$ cat config.mk
export PLATFORM = ihp-sg13g2
export DESIGN_NAME = noc_ring_arbiter
export DESIGN_NICKNAME = d
export VERILOG_FILES = /design/src/rtl/aie_noc_pkg.sv /design/src/rtl/noc_ring_arbiter_rr_pick.sv /design/src/rtl/noc_ring_arbiter.sv
export SDC_FILE = /design/constraint.sdc
export NUM_CORES = 1
export LEC_CHECK = 0
export BUFFER_PORTS_ARGS = -buffer_cell sg13g2_buf_2
export CAP_MARGIN = 20
export CORE_MARGIN = 24
export CORE_UTILIZATION = 45
export DETAILED_ROUTE_END_ITERATION = 10
export GPL_ROUTABILITY_DRIVEN = 0
export PLACE_DENSITY = 0.77
export RECOVER_POWER = 50
export SYNTH_ARGS = -nofsm -noshare
export SYNTH_HDL_FRONTEND = slang
export SYNTH_SLANG_ARGS = --single-unit
export TNS_END_PERCENT = 10
$ cat constraint.sdc
create_clock -name clk -period 3.1 [get_ports clk]
set_input_delay 0.31 -clock clk [delete_from_list [all_inputs] [get_ports clk]]
set_output_delay 0.31 -clock clk [all_outputs]
set_load 0.05 [all_outputs]
$ cat src/rtl/aie_noc_pkg.sv
// rtl/aie_noc_pkg.sv - shared types and defaults for the mini-AIE NoC ring arbiter
package aie_noc_pkg;

  typedef enum logic {
    IDLE  = 1'b0,
    BURST = 1'b1
  } arb_state_t;

  localparam int NOC_DATA_WIDTH = 8;
  localparam int NOC_NUM_REQ    = 4;
  localparam int STAT_WIDTH     = 8;

endpackage

$ cat src/rtl/noc_ring_arbiter_rr_pick.sv
// rtl/noc_ring_arbiter_rr_pick.sv - combinational round-robin picker (module rr_pick)
module rr_pick #(
  parameter int NUM_REQ = 4
) (
  input  logic [NUM_REQ-1:0]         req,
  input  logic [$clog2(NUM_REQ)-1:0] start,
  input  logic [NUM_REQ-1:0]         exclude,
  output logic                       valid,
  output logic [$clog2(NUM_REQ)-1:0] winner
);

  localparam int IDX_W = $clog2(NUM_REQ);

  logic [NUM_REQ-1:0] cand;

  // Search begins one past start and wraps, so start itself is checked last.
  always_comb begin
    int idx;
    cand   = req & ~exclude;
    valid  = 1'b0;
    winner = '0;
    idx    = 0;
    for (int k = 1; k <= NUM_REQ; k++) begin
      idx = int'(start) + k;
      if (idx >= NUM_REQ) idx = idx - NUM_REQ;
      if (!valid && cand[idx]) begin
        valid  = 1'b1;
        winner = IDX_W'(idx);
      end
    end
  end

endmodule

$ cat src/rtl/noc_ring_arbiter.sv
// rtl/noc_ring_arbiter.sv - round-robin burst arbiter onto one ring-FIFO write port
// Optional per-requester grant statistics: NOC_ARB_STATS_EN
module noc_ring_arbiter
  import aie_noc_pkg::*;
#(
  parameter int NUM_REQ    = NOC_NUM_REQ,
  parameter int DATA_WIDTH = NOC_DATA_WIDTH,
  parameter int MAX_BURST  = 4
) (
  input  logic                          clk,
  input  logic                          rst_n,
  input  logic [NUM_REQ-1:0]            req,
  input  logic [NUM_REQ-1:0]            last,
  input  logic [NUM_REQ*DATA_WIDTH-1:0] data,
  input  logic                          fifo_full,
`ifdef NOC_ARB_STATS_EN
  input  logic [$clog2(NUM_REQ)-1:0]    stat_sel,
  output logic [STAT_WIDTH-1:0]         stat_cnt,
`endif
  output logic [NUM_REQ-1:0]            gnt,
  output logic [NUM_REQ-1:0]            ack,
  output logic                          fifo_wr_en,
  output logic [DATA_WIDTH-1:0]         fifo_data,
  output logic                          busy
);

  localparam int IDX_W = $clog2(NUM_REQ);
  localparam int CNT_W = $clog2(MAX_BURST) + 1;

  arb_state_t         state;
  logic [IDX_W-1:0]   rr_ptr;
  logic [CNT_W-1:0]   beat_cnt;

  logic [IDX_W-1:0]   cur_idx;
  logic               cur_req;
  logic               cur_last;
  logic               beat_limit;
  logic               burst_release;
  logic               burst_abandon;
  logic               end_burst;

  logic [IDX_W-1:0]   pick_start;
  logic [NUM_REQ-1:0] pick_exclude;
  logic               pick_valid;
  logic [IDX_W-1:0]   pick_winner;
  logic [NUM_REQ-1:0] pick_onehot;

  always_comb begin
    cur_idx = '0;
    for (int i = 0; i < NUM_REQ; i++) begin
      if (gnt[i]) cur_idx = IDX_W'(i);
    end
  end

  assign cur_req    = |(gnt & req);
  assign cur_last   = |(gnt & last);
  assign ack        = gnt & req & {NUM_REQ{~fifo_full}};
  assign fifo_wr_en = |ack;

  always_comb begin
    fifo_data = '0;
    for (int i = 0; i < NUM_REQ; i++) begin
      if (ack[i]) fifo_data = data[i*DATA_WIDTH +: DATA_WIDTH];
    end
  end

  assign beat_limit    = (beat_cnt == CNT_W'(MAX_BURST - 1));
  assign burst_release = (state == BURST) && fifo_wr_en && (cur_last || beat_limit);
  assign burst_abandon = (state == BURST) && !cur_req;
  assign end_burst     = burst_release || burst_abandon;

  // During a burst the picker looks past the current owner and skips it,
  // so a releasing requester cannot win the back-to-back regrant.
  assign pick_start   = (state == BURST) ? cur_idx : rr_ptr;
  assign pick_exclude = (state == BURST) ? gnt : '0;
  assign pick_onehot  = {{(NUM_REQ-1){1'b0}}, 1'b1} << pick_winner;

  rr_pick #(
    .NUM_REQ (NUM_REQ)
  ) u_rr_pick (
    .req     (req),
    .start   (pick_start),
    .exclude (pick_exclude),
    .valid   (pick_valid),
    .winner  (pick_winner)
  );

  always_ff @(posedge clk or negedge rst_n) begin
    if (!rst_n) begin
      state    <= IDLE;
      gnt      <= '0;
      busy     <= 1'b0;
      rr_ptr   <= IDX_W'(NUM_REQ - 1);
      beat_cnt <= '0;
    end else begin
      case (state)
        IDLE: begin
          if (pick_valid) begin
            state    <= BURST;
            gnt      <= pick_onehot;
            busy     <= 1'b1;
            beat_cnt <= '0;
          end
        end
        BURST: begin
          if (end_burst) begin
            rr_ptr   <= cur_idx;
            beat_cnt <= '0;
            if (pick_valid) begin
              gnt <= pick_onehot;
            end else begin
              state <= IDLE;
              gnt   <= '0;
              busy  <= 1'b0;
            end
          end else if (fifo_wr_en) begin
            beat_cnt <= beat_cnt + CNT_W'(1);
          end
        end
        default: begin
          state <= IDLE;
          gnt   <= '0;
          busy  <= 1'b0;
        end
      endcase
    end
  end

`ifdef NOC_ARB_STATS_EN
  logic                  grant_edge;
  logic [STAT_WIDTH-1:0] stat_q [NUM_REQ];

  assign grant_edge = pick_valid && ((state == IDLE) || end_burst);

  always_ff @(posedge clk or negedge rst_n) begin
    if (!rst_n) begin
      for (int i = 0; i < NUM_REQ; i++) stat_q[i] <= '0;
    end else if (grant_edge && (stat_q[pick_winner] != {STAT_WIDTH{1'b1}})) begin
      stat_q[pick_winner] <= stat_q[pick_winner] + STAT_WIDTH'(1);
    end
  end

  assign stat_cnt = (int'(stat_sel) < NUM_REQ) ? stat_q[stat_sel] : '0;
`endif

endmodule

# --- Word level (Yosys, flattened, before mapping) ---
# Cells that the tools add are included.
word_totals:
  output_inout_bits: 18
  word_cells: 102
  reg_bits: 11
  input_bits: 43
classes:
  bitwise: 7
  n_mux: 48
  n_reduce_logical: 19
  shift: 1
  n_eq_ne: 5
  magnitude_cmp: 8
  add_sub_neg: 9
ops:
  columns: ["operator", "count"]
  rows:
  - ["32-bit by 4-bit greater-or-equal comparator with 1-bit output, second input constant", 4]
  - ["32-bit by 4-bit less-than comparator with 1-bit output, second input constant", 4]
  - ["32-bit two-way mux", 4]
  - ["32-bit by 4-bit subtractor with 32-bit output, second input constant", 4]
  - ["8-bit two-way mux", 4]
  - ["1-bit two-way mux", 18]
  - ["4-bit bitwise AND", 4]
  - ["4-bit two-way mux", 4]
  - ["2-bit two-way mux", 7]
  - ["4-bit OR reduction", 3]
  - ["3-bit two-way mux", 3]
  - ["1-bit binary-select mux with 2-bit select", 4]
  - ["4-bit case mux with 2 select lines", 1]
  - ["2-bit by 2-bit adder with 3-bit output, second input constant", 2]
  - ["1-bit logical AND", 6]
  - ["3-bit case mux with 2 select lines", 1]
  - ["2-bit AND reduction", 3]
  - ["2-bit by 3-bit adder with 4-bit output, second input constant", 1]
  - ["1-bit zero test", 4]
  - ["2-bit inequality test, second input constant", 2]
  - ["4-bit inverter", 1]
  - ["1-bit case mux with 2 select lines", 2]
  - ["1-bit by 2-bit left shift with 4-bit output, first input constant", 1]
  - ["2-bit by 1-bit adder with 3-bit output, second input constant", 1]
  - ["other kinds (7)", 9]

# --- Depth between registers and ports, before layout ---
# Gate-level depths: netlist (run 1).
depth:
  ltp_word: 24
  depth_mapped: 7
  ltp_nobuf: 6

# --- By module ---
# From an unflattened synthesis (run 1), not the netlist that was laid out.
hier_totals:
  hier_cells: 200
  area_unflattened_um2: 2222.4
modules_own_cells:
  columns: ["mod", "seq_area_each_um2", "cells_each", "area_each_um2", "n_inst"]
  rows:
  - ["noc_ring_arbiter", 538.9, 180, 2035.5, 1]
  - ["rr_pick", 0.0, 20, 186.8, 1]

# --- Least setup slack after synthesis (run 1) ---
# No wires, ideal clock.
synth_path:
  kind: "reg-to-output"
  startpoint: "register gnt[1]"
  endpoint: "output fifo_data[6]"
  arrival_ns: 1.530
  required_ns: 2.790
  path_stages_with_launch: 8
  path_buffers: 1
  slack_ns: 1.260
  path_cell_list: "dfrbpq_1 -> and2_1 -> nor2b_1 -> buf_1 -> a22oi_1 -> nor2_1 -> a21oi_1 -> o21ai_1"
synth_via:
  elab_chain_cells: 5
synth_lines:
  columns: ["item", "line", "source"]
  rows:
  - ["from (decl)", "noc_ring_arbiter.sv:20", "output logic [NUM_REQ-1:0] gnt,"]
  - ["from (signal assigned)", "noc_ring_arbiter.sv:100", "gnt <= pick_onehot;"]
  - ["from (signal assigned)", "noc_ring_arbiter.sv:110", "gnt <= pick_onehot;"]
  - ["4-bit bitwise AND (2 in series)", "noc_ring_arbiter.sv:57", "assign ack = gnt & req & {NUM_REQ{~fifo_full}};"]
  - ["via ack[1]", "noc_ring_arbiter.sv:21", "output logic [NUM_REQ-1:0] ack,"]
  - ["8-bit two-way mux (3 in series)", "noc_ring_arbiter.sv:63", "if (ack[i]) fifo_data = data[i*DATA_WIDTH +: DATA_WIDTH];"]
  - ["to (decl)", "noc_ring_arbiter.sv:23", "output logic [DATA_WIDTH-1:0] fifo_data,"]
# The timed path passes the listed nets, and every way through them passes these cells.

# --- Final worst setup path (run 1) ---
layout_path:
  startpoint: "register gnt[1]"
  endpoint: "output fifo_data[1]"
layout_via:
  elab_chain_cells: 5
layout_lines:
  columns: ["item", "line"]
  rows:
  - ["4-bit bitwise AND (2 in series)", "noc_ring_arbiter.sv:57"]
  - ["8-bit two-way mux (3 in series)", "noc_ring_arbiter.sv:63"]
# Every way passes these cells.

==> results by group, run 1 <==
Critical path
  • Worst-path cell chain: and2_1 -> nor2b_1 -> buf_1 -> a22oi_1 -> nor2_1 -> a21oi_1 -> o21ai_1 -> buf_2
  • Startpoint Class: flip-flop
  • Delay of the slowest critical-path stage: 0.27 ns
  • Setup Crit Path Kind: flip-flop to primary output
  • Crit path capture type: primary output
  • Worst EP arrival: 1.38 ns
  • Delay-heaviest family, CP: simple AND/OR/NAND/NOR gates
  • Buf/Inv on CP: 2
  • Worst path required time: 2.79 ns
  • Critical path peak fanout: 8
  • Slowest-stage cell, CP: dfrbpq_1

Final layout
  • Layout cell share with drive strength beyond 1: 0.281
  • FILL cells: 236
  • Antenna fix cells: 0
  • Nets: 261
  • Area delta synth->final: 31.2%
  • Register area: 539 µm²
  • Multi-input logic area: 1200 µm²
  • Final instance area: 2420 µm²

Synth
  • Distinct cells, synth: 28
  • Combinational family with the most area after synthesis: compound AO/OA/AOI/OAI gates
  • Synth Warn #: 1
  • Top post-synthesis cells by count: o21ai_1, nand2_1, a21oi_1, a22oi_1, nor2_1
  • Top post-synthesis cells by area: dfrbpq_1, o21ai_1, a22oi_1
  • #FFs+latches synth: 11
  • Post-synthesis compound-gate area fraction: 0.331
  • Synth Instances: 149
  • Synth Flop Type: dfrbpq_1
  • Simple-gate share of the synthesized area: 0.301
  • Mean Syn Cell Area: 12.4 µm²
  • Post-synthesis sequential area ratio: 0.292
  • Most instantiated library cell after synthesis: o21ai_1
  • Synth area leader: dfrbpq_1
  • Yosys top cell area share: 0.292
  • Xor/xnor share of the synthesized area: 0
  • Mux cell area share after synthesis: 0.0197
  • Mapped cell area: 1850 µm²
  • Syn_nets: 192

Routing
  • Routed vias/inst: 6.12
  • Post-Route WL: 5730 µm
  • DRC violations left: 0
  • Wire per inst: 26.4 µm
  • Final ANT Viol Nets: 0
  • Drt first pass iters: 4
  • Vias: 1328
  • Starting DRT DRC Count: 147

Placement
  • Port Buffer Count: 60
  • Area post-placement: 2400 µm²
  • Place WS: 1.49 ns
  • Detail Placement HPWL: 5010 µm

STA
  • Slew Viols, Final: 0
  • Clock Skews: 0.000901 ns
  • Number of max-fanout violations in the final report: 0
  • Final setup viols: 0
  • FMAX: 592 MHz
  • Max transition margin: 0.879
  • Post-Route Setup TNS: 0 ns
  • Worst-Margin Slew: 0.304 ns
  • RSZ-0062 raised after global routing: no
  • Final hold vios: 0
  • Fin crit share: 0.545
  • Post-layout min period: 1.69 ns
  • PnR worst setup slack: 1.41 ns

Pwr
  • Max VDD drop: 2.87 mV
  • Pwr Total: 755 µW
  • Comb power frac: 0.541
  • Pint: 423 µW
  • Clock group share of total power: 0.069
  • NetSw: 332 µW
  • Pwr dens: 312 nW/µm²
  • Leak pwr: 0.0979 µW
  • Sw Share: 0.439
  • Flop pwr share: 0.390

CTS
  • Clock Tree Root: buf_2
  • CTS sink count: 11
  • # Post-CTS Setup Buffers: 0
  • Post-CTS Hold Fix Bufs: 0
  • Bufs on Longest Clock Path: 2
  • Clk slew on worst S/H paths: 0.07 ns
  • Post_cts resized: 0
  • CTS tree: done
  • Htree depth: 1
  • Num CTS Buffers: 3
  • Clock latency on the worst-skew pair: 0.17 ns

Global routing
  • Vias in the first global route: 1311
  • First-pass GRT wire length: 8830 µm
  • Maximum number of pins on one net before global-route repair: 9
  • Initial antenna violation count: 0
  • Gr usage total: 0.0635
  • Grt ovf: 0

Floorplanning
  • Die Footprint: 12600 µm²
  • Core Region: 3860 µm²
  • Die Wd: 112 µm
  • Io pins: 61
  • TAP cells: 0
  • # rows: 16
  • Initial core utilization: 0.478
  • Die Y: 112 µm

Hold path
  • Worst hold-check path type: flip-flop to flip-flop

Job
  • Max Cap Viol: 0

Run status
  • Status: finished clean
power by group through the flow:
stage / clock network (µW) / registers (µW) / logic, µW
3_3_place_gp: 0 / 295 / 401
6_report: 52.0 / 295 / 408
4_1_cts: 53.1 / 294 / 414
2_1_floorplan: 0 / 330 / 261
5_1_grt: 61.0 / 300 / 449
3_5_place_dp: 0 / 298 / 413
cells in the final DEF, fill, tap and decap left out:
master,instances
or4_1,2
nor2_2,1
nor3_1,1
or2_1,1
nand3b_1,4
nor3_2,2
and2_1,4
a21oi_2,1
o21ai_1,21
a221oi_1,4
or2_2,1
nor4_1,1
buf_1,16
nor2_1,14
inv_1,10
nand3_1,1
a21oi_1,16
buf_2,56
nand2b_1,3
mux2_1,2
a22oi_1,14
nand2_1,20
dfrbpq_1,11
nor2b_1,4
a21o_1,4
nand4_1,1
and3_1,2
stage by stage:
stage,hold slack [ns],utilization,instances
after global placement,0.255,0.622,213
after global routing,0.312,0.627,217
final,0.286,0.627,217
after CTS,0.287,0.630,217
after floorplan,0.243,-,149
after detailed placement,0.267,0.622,213
logic make-up after synthesis:
group,after synthesis
flip-flops,11
buffers and inverters,14
AO/OA/AOI/OAI,60
multiplexers,2
AND/OR/NAND/NOR,62
path summary, 6_finish.rpt:
kind / from / endpoint / cells after the start / slack [ns]
min in group asynchronous: rst_n / beat_cnt[1]$_DFFE_PN0P_ / 1 / 0.36
worst min register to register: beat_cnt[2]$_DFFE_PN0P_ / beat_cnt[2]$_DFFE_PN0P_ / 2 / 0.29
worst min-delay path: beat_cnt[2]$_DFFE_PN0P_ / beat_cnt[2]$_DFFE_PN0P_ / 2 / 0.29
worst max register to register: state$_DFF_PN0_ / gnt[2]$_DFFE_PN0P_ / 7 / 1.63
max in group asynchronous: rst_n / busy$_DFFE_PN0P_ / 2 / 2.43
worst max-delay path: gnt[1]$_DFFE_PN0P_ / fifo_data[1] / 8 / 1.41
per-layer routing:
layer	vias up	track usage	share of wire	routed length (µm)
Metal3	45	0.101	0.46	2650
Metal5	-	0	0	0
Metal2	599	0.159	0.50	2860
Metal4	0	0	0.039	226
Metal1	684	-	-	-
layout make-up:
class	count	share of cell area
Clock inverter	1	0.00225
Multi-Input combinational cell	124	0.497
Timing Repair Buffer	69	0.247
Inverter	9	0.0202
Sequential cell	11	0.223
Clock buffer	3	0.0112
flip-flops by register name, indices dropped and copies added, names as in the netlist:
register,flops
beat_cnt,3
busy,1
gnt,4
rr_ptr,2
state,1
worst reg2reg max path, delay by kind of cell (launching register included):
| family | cells | stage delay (ns) |
|---|---|---|
| compound gates | 4 | 0.63 |
| buf+inv | 2 | 0.31 |
| flops | 1 | 0.24 |
| simple gates | 1 | 0.16 |
Note: power is estimated with default switching activity, not from simulation.
==> run 2: changes to the inputs <==
--- a/config.mk
+++ b/config.mk
@@ -5,13 +5,14 @@
 export SDC_FILE = /design/constraint.sdc
 export NUM_CORES = 1
 export LEC_CHECK = 0
+export ABC_AREA = 1
 export BUFFER_PORTS_ARGS = -buffer_cell sg13g2_buf_2
 export CAP_MARGIN = 20
 export CORE_MARGIN = 24
 export CORE_UTILIZATION = 45
 export DETAILED_ROUTE_END_ITERATION = 10
 export GPL_ROUTABILITY_DRIVEN = 0
-export PLACE_DENSITY = 0.77
+export PLACE_DENSITY = 0.75
 export RECOVER_POWER = 50
 export SYNTH_ARGS = -nofsm -noshare
 export SYNTH_HDL_FRONTEND = slang
==> constraint.sdc (replaced) <==
create_clock -name clk -period 1.6 [get_ports clk]
set_input_delay 0.16 -clock clk [delete_from_list [all_inputs] [get_ports clk]]
set_output_delay 0.16 -clock clk [all_outputs]
set_load 0.05 [all_outputs]
==> run 2 against run 1 <==
Net effect: flip-flop and latch count stayed put; synthesized cell count is 27% higher; setup slack worse by 1.2 ns; cell area is 7.5% higher; critical endpoint is now beat_cnt[2]$_DFFE_PN0P_; largest cell class unchanged.
==> results by group, run 2 <==
Run status
  • Status: finished clean

Floorplanning
  • Initial core utilization: 0.467
  • TAP cells: 0
  • Io pins: 61
  • Die Wd: 115 µm
  • # rows: 17
  • Die Footprint: 13200 µm²
  • Die Y: 115 µm
  • Core Region: 4290 µm²

Pwr
  • Pwr Total: 1880 µW
  • Leak pwr: 0.112 µW
  • Max VDD drop: 18.0 mV
  • Pwr dens: 721 nW/µm²

CTS
  • Num CTS Buffers: 3
  • # Post-CTS Setup Buffers: 0
  • Clock Tree Root: buf_2
  • Post-CTS Hold Fix Bufs: 0
  • Post_cts resized: 0
  • Htree depth: 1
  • CTS tree: done
  • Clock latency on the worst-skew pair: 0.17 ns
  • Clk slew on worst S/H paths: 0.07 ns
  • CTS sink count: 11
  • Bufs on Longest Clock Path: 2

Final layout
  • Register area: 546 µm²
  • Max reg flops: 4
  • Post-layout util: 0.607
  • Antenna fix cells: 0
  • Most frequent cells in the layout: nand2_1, buf_2, o21ai_1, inv_1
  • Largest regs: gnt: 4 flops, beat_cnt: 3 flops, rr_ptr: 2 flops
  • Most flops, register: gnt
  • FILL cells: 278
  • Area delta synth->final: 29.9%
  • Layout cell share with drive strength beyond 1: 0.292
  • Multi-input logic area: 1320 µm²
  • Commonest non-fill, non-tap cell in the layout: nand2_1
  • Nets: 301

STA
  • Final hold vios: 0
  • Max transition margin: 0.908
  • FMAX: 698 MHz
  • Slew Viols, Final: 0
  • Worst-Margin Slew: 0.231 ns
  • Final setup viols: 0
  • Clock Skews: 0.0105 ns
  • Number of max-fanout violations in the final report: 0
  • Post-Route Setup TNS: 0 ns
  • RSZ-0062 raised after global routing: no
  • Post-layout min period: 1.43 ns
  • Fin crit share: 0.895

Routing
  • Drt first pass iters: 4
  • Final ANT Viol Nets: 0
  • DRC violations left: 0
  • Post-Route WL: 5500 µm
  • Vias: 1366
  • Routed vias/inst: 5.32
  • Wire per inst: 21.4 µm
  • Starting DRT DRC Count: 88

Critical path
  • Critical path peak fanout: 7
  • Most used cell along the critical path: nand2_1
  • Crit path capture type: flip-flop
  • Worst path required time: 1.64 ns
  • Worst-path cell chain: inv_1 -> nand2_1 -> nand3_1 -> buf_1 -> nand3_1 -> nand2_1 -> nor2_1 -> nand2b_2 -> nand2_2 -> nand2_2 -> nor2_2 -> nand2_1 -> o21ai_1
  • Slowest-stage cell, CP: dfrbpq_2
  • Setup Crit Path Kind: flip-flop to flip-flop
  • Delay of the slowest critical-path stage: 0.25 ns
  • Startpoint Class: flip-flop
  • Worst EP arrival: 1.47 ns

Synth
  • Distinct cells, synth: 20
  • #FFs+latches synth: 11
  • Top post-synthesis cells by area: dfrbpq_1, nand2_1, o21ai_1
  • Top post-synthesis cells by count: nand2_1, o21ai_1, inv_1, nand3_1, dfrbpq_1
  • Post-synthesis sequential area ratio: 0.269
  • Synth Instances: 189
  • Mapped cell area: 2000 µm²
  • Most instantiated library cell after synthesis: nand2_1
  • Synth area leader: dfrbpq_1
  • Syn_nets: 232
  • Synth Flop Type: dfrbpq_1
  • Synth Warn #: 1
  • Mean Syn Cell Area: 10.6 µm²
  • Yosys top cell area share: 0.269

Global routing
  • Initial antenna violation count: 0
  • Gr usage total: 0.0590
  • Grt ovf: 0
  • First-pass GRT wire length: 8680 µm
  • Maximum number of pins on one net before global-route repair: 9
  • Vias in the first global route: 1372

Job
  • Max Cap Viol: 0

Placement
  • Detail Placement HPWL: 4820 µm
  • Port Buffer Count: 60

Hold path
  • Worst hold-check path type: input pin to flip-flop
## run 2: changes by cell type in the layout (fill, tap and decap cells not counted), moves of 6 or more
cell	delta
nor2_1	-8
inv_1	+8
nand2_1	+50
a21oi_1	-7
nand2_2	+6
nand3_1	+15
a22oi_1	-6
## run 2: stage by stage
step                hold WS (ns)  setup slack [ns]  cells  area (µm²)
floorplan                  0.257            0.0195    189        2020
detailed placement         0.289             0.207    253        2570
finish                     0.254             0.168    257        2600
global route               0.256           0.00489    257        2600
global placement           0.294             0.226    253        2570
CTS                        0.207             0.108    257        2610
## run 2: worst max-delay path: cells and delay by family, from the launching register on
family                 cells  cell delay (ns)
DFF                        1             0.25
and+or+nand+nor           10             0.84
buffers and inverters      2             0.17
AOI/OAI and AO/OA          1             0.04
## run 2: layout make-up
type / count / share of cell area
Clock buffer: 3 / 0.0105
Inverter: 20 / 0.0439
Timing Repair Buffer: 68 / 0.226
Clock inverter: 1 / 0.00209
Multi-Input combinational cell: 154 / 0.508
Sequential cell: 11 / 0.210
## run 2: path summary, 6_finish.rpt
kind	end	slack (ns)	cells after the start	from
max	beat_cnt[2]$_DFFE_PN0P_	0.17	13	gnt[2]$_DFFE_PN0P_
max reg2reg	beat_cnt[2]$_DFFE_PN0P_	0.17	13	gnt[2]$_DFFE_PN0P_
max in group asynchronous	rr_ptr[1]$_DFFE_PN1P_	1.09	2	rst_n
min reg2reg	busy$_DFFE_PN0P_	0.30	2	busy$_DFFE_PN0P_
min	beat_cnt[2]$_DFFE_PN0P_	0.25	4	last[2]
min in group asynchronous	gnt[1]$_DFFE_PN0P_	0.27	1	rst_n
## run 2: cell families (layout without fill, tap and decap cells)
kind of cell,after synthesis,after routing,synth area share
buf+inv,24,92,0.0788
flops,11,11,0.269
simple gates,115,115,0.460
compound gates,38,38,0.185
xor+xnor,1,1,0.00725
## run 2: layer usage
layer   up-vias  global-route usage  wire (µm)
Metal1      757                   -          -
Metal2      578               0.167       3240
Metal3       31              0.0797       2110
Metal4        0                   0        150
Metal5        -                   0          0
## run 2: where the power goes
part / total (µW) / switching (µW) / internal, µW
clock: 96.8 / 57.4 / 39.4
sequential: 588 / 59.4 / 529
combinational: 1190 / 788 / 404
==> run 3: changes to the inputs <==
--- a/config.mk
+++ b/config.mk
@@ -8,11 +8,13 @@
 export ABC_AREA = 1
 export BUFFER_PORTS_ARGS = -buffer_cell sg13g2_buf_2
 export CAP_MARGIN = 20
+export CELL_PAD_IN_SITES_DETAIL_PLACEMENT = 1
+export CELL_PAD_IN_SITES_GLOBAL_PLACEMENT = 1
 export CORE_MARGIN = 24
-export CORE_UTILIZATION = 45
+export CORE_UTILIZATION = 30
 export DETAILED_ROUTE_END_ITERATION = 10
 export GPL_ROUTABILITY_DRIVEN = 0
-export PLACE_DENSITY = 0.75
+export PLACE_DENSITY = 0.73
 export RECOVER_POWER = 50
 export SYNTH_ARGS = -nofsm -noshare
 export SYNTH_HDL_FRONTEND = slang
==> run 3 against run 2 <==
Net effect: core utilization fell by 18 points; sequential power is 1% higher; critical path type unchanged; critical path depth decreased by 1; wire length grew 14%.
==> results by group, run 3 (synthesized netlist as in run 2, its figures left out) <==
Routing
  • Final ANT Viol Nets: 0
  • Vias: 1419
  • Wire per inst: 24.5 µm
  • Routed vias/inst: 5.54
  • Starting DRT DRC Count: 55
  • Post-Route WL: 6280 µm
  • Drt first pass iters: 4
  • DRC violations left: 0

Placement
  • Port Buffer Count: 60
  • Place WS: 0.156 ns
  • Detail Placement HPWL: 5480 µm

STA
  • FMAX: 694 MHz
  • Fin crit share: 0.901
  • Hold WS: 0.249 ns
  • Worst-Margin Slew: 0.236 ns
  • Final hold vios: 0
  • PnR worst setup slack: 0.159 ns
  • Max transition margin: 0.906
  • Slew Viols, Final: 0
  • Number of max-fanout violations in the final report: 0
  • Clock Skews: 0.00621 ns
  • RSZ-0062 raised after global routing: yes
  • Final setup viols: 0
  • Post-layout min period: 1.44 ns
  • Post-Route Setup TNS: 0 ns

CTS
  • Clk slew on worst S/H paths: 0.05 ns
  • CTS tree: done
  • Clock latency on the worst-skew pair: 0.17 ns
  • CTS sink count: 11
  • Num CTS Buffers: 3
  • Clock Tree Root: buf_4
  • Htree depth: 1
  • Bufs on Longest Clock Path: 2
  • Post-CTS Hold Fix Bufs: 0

Global routing
  • Grt ovf: 0
  • Gr usage total: 0.0498
  • First-pass GRT wire length: 9700 µm
  • Maximum number of pins on one net before global-route repair: 9
  • Initial antenna violation count: 0
  • Vias in the first global route: 1538

Critical path
  • Worst EP arrival: 1.48 ns
  • R2R Setup Slk: 0.16 ns
  • Capturing point of the worst reg2reg path: beat_cnt[1]$_DFFE_PN0P_
  • Crit path capture type: flip-flop
  • CP Launch Point: gnt[3]$_DFFE_PN0P_
  • Setup Crit Path Kind: flip-flop to flip-flop
  • Reg2reg path depth: 12
  • Critical register-to-register path startpoint: gnt[3]$_DFFE_PN0P_
  • Startpoint Class: flip-flop
  • Worst path required time: 1.64 ns
  • Setup crit end: beat_cnt[1]$_DFFE_PN0P_
  • Critical path peak fanout: 7

Final layout
  • Max reg flops: 4
  • Largest regs: gnt: 4 flops, beat_cnt: 3 flops, rr_ptr: 2 flops
  • Area delta synth->final: 31.2%
  • Antenna fix cells: 0
  • Layout cell share with drive strength beyond 1: 0.305
  • Commonest non-fill, non-tap cell in the layout: nand2_1
  • Most frequent cells in the layout: nand2_1, buf_2, inv_1, o21ai_1, nand3_1
  • Most flops, register: gnt
  • Nets: 300

Hold path
  • Worst hold-check path type: input pin to flip-flop
  • Worst hold path depth: 4

Pwr
  • Pwr dens: 745 nW/µm²
  • Max VDD drop: 7.64 mV
  • Leak pwr: 0.201 µW
  • Pwr Total: 1960 µW

Floorplanning
  • TAP cells: 0
  • Die Y: 130 µm
  • Core Region: 6170 µm²
  • Die Footprint: 16800 µm²
  • # rows: 20
  • Die Wd: 130 µm
  • Io pins: 61
  • Initial core utilization: 0.325

Run status
  • Status: finished clean

Job
  • Max Cap Viol: 0
## run 3: cell count changes in the layout (fill, tap and decap cells not counted)
| cell | change |
|---|---|
| inv_1 | +1 |
| buf_4 | +5 |
| buf_2 | -1 |
| buf_1 | -5 |
| inv_2 | -1 |
## run 3: per-layer routing
metal / vias up / GRT usage / wire, µm
Metal3: 10 / 0.0734 / 2520
Metal4: 0 / 0 / 58
Metal5: - / 0 / 0
Metal2: 651 / 0.133 / 3700
Metal1: 758 / - / -
## run 3: stage by stage
stage / utilization / std cells / cell area [µm²]
after floorplan: - / 189 / 2020
after global routing: 0.426 / 256 / 2630
after global placement: 0.417 / 252 / 2570
final: 0.426 / 256 / 2630
after CTS: 0.425 / 256 / 2620
after detailed placement: 0.417 / 252 / 2570
## run 3: report_power, final
| part | internal [µW] | switching [µW] |
|---|---|---|
| registers | 531 | 64.3 |
| logic | 410 | 816 |
| clock network | 70.9 | 64.9 |
## run 3: worst min-delay path by stage
stage / from / end / slack (ns)
2_1_floorplan: rst_n / beat_cnt[0]$_DFFE_PN0P_ / 0.26
3_3_place_gp: rr_ptr[0]$_DFFE_PN1P_ / rr_ptr[0]$_DFFE_PN1P_ / 0.29
3_5_place_dp: beat_cnt[2]$_DFFE_PN0P_ / beat_cnt[2]$_DFFE_PN0P_ / 0.30
4_1_cts: rst_n / state$_DFF_PN0_ / 0.21
5_1_grt: last[2] / beat_cnt[2]$_DFFE_PN0P_ / 0.26
6_report: last[2] / beat_cnt[2]$_DFFE_PN0P_ / 0.25
## run 3: worst max-delay path: stages, from the launching register on
cell and delay, ns:
dfrbpq_1 0.27, inv_1 0.07, nand3_1 0.08, buf_1 0.13
nand3_1 0.11, nand2_2 0.07, nand2_2 0.08, nand2b_2 0.14
nand2_2 0.05, nand2_2 0.07, nor2_2 0.12, nand2_1 0.07
o21ai_1 0.04
## run 3: repair_timing
action                                  4_1_cts  5_1_grt
endpoints found under the setup margin        0       10
setup buffers                                 0        0
gates resized for setup                       0        4
## run 3: area by class of cell
class / instances / area, µm²
Clock inverter: 1 / 5.44
Inverter: 20 / 112
Timing Repair Buffer: 67 / 599
Sequential cell: 11 / 546
Multi-Input combinational cell: 154 / 1320
Fill cell: 521 / 3540
Clock buffer: 3 / 43.5
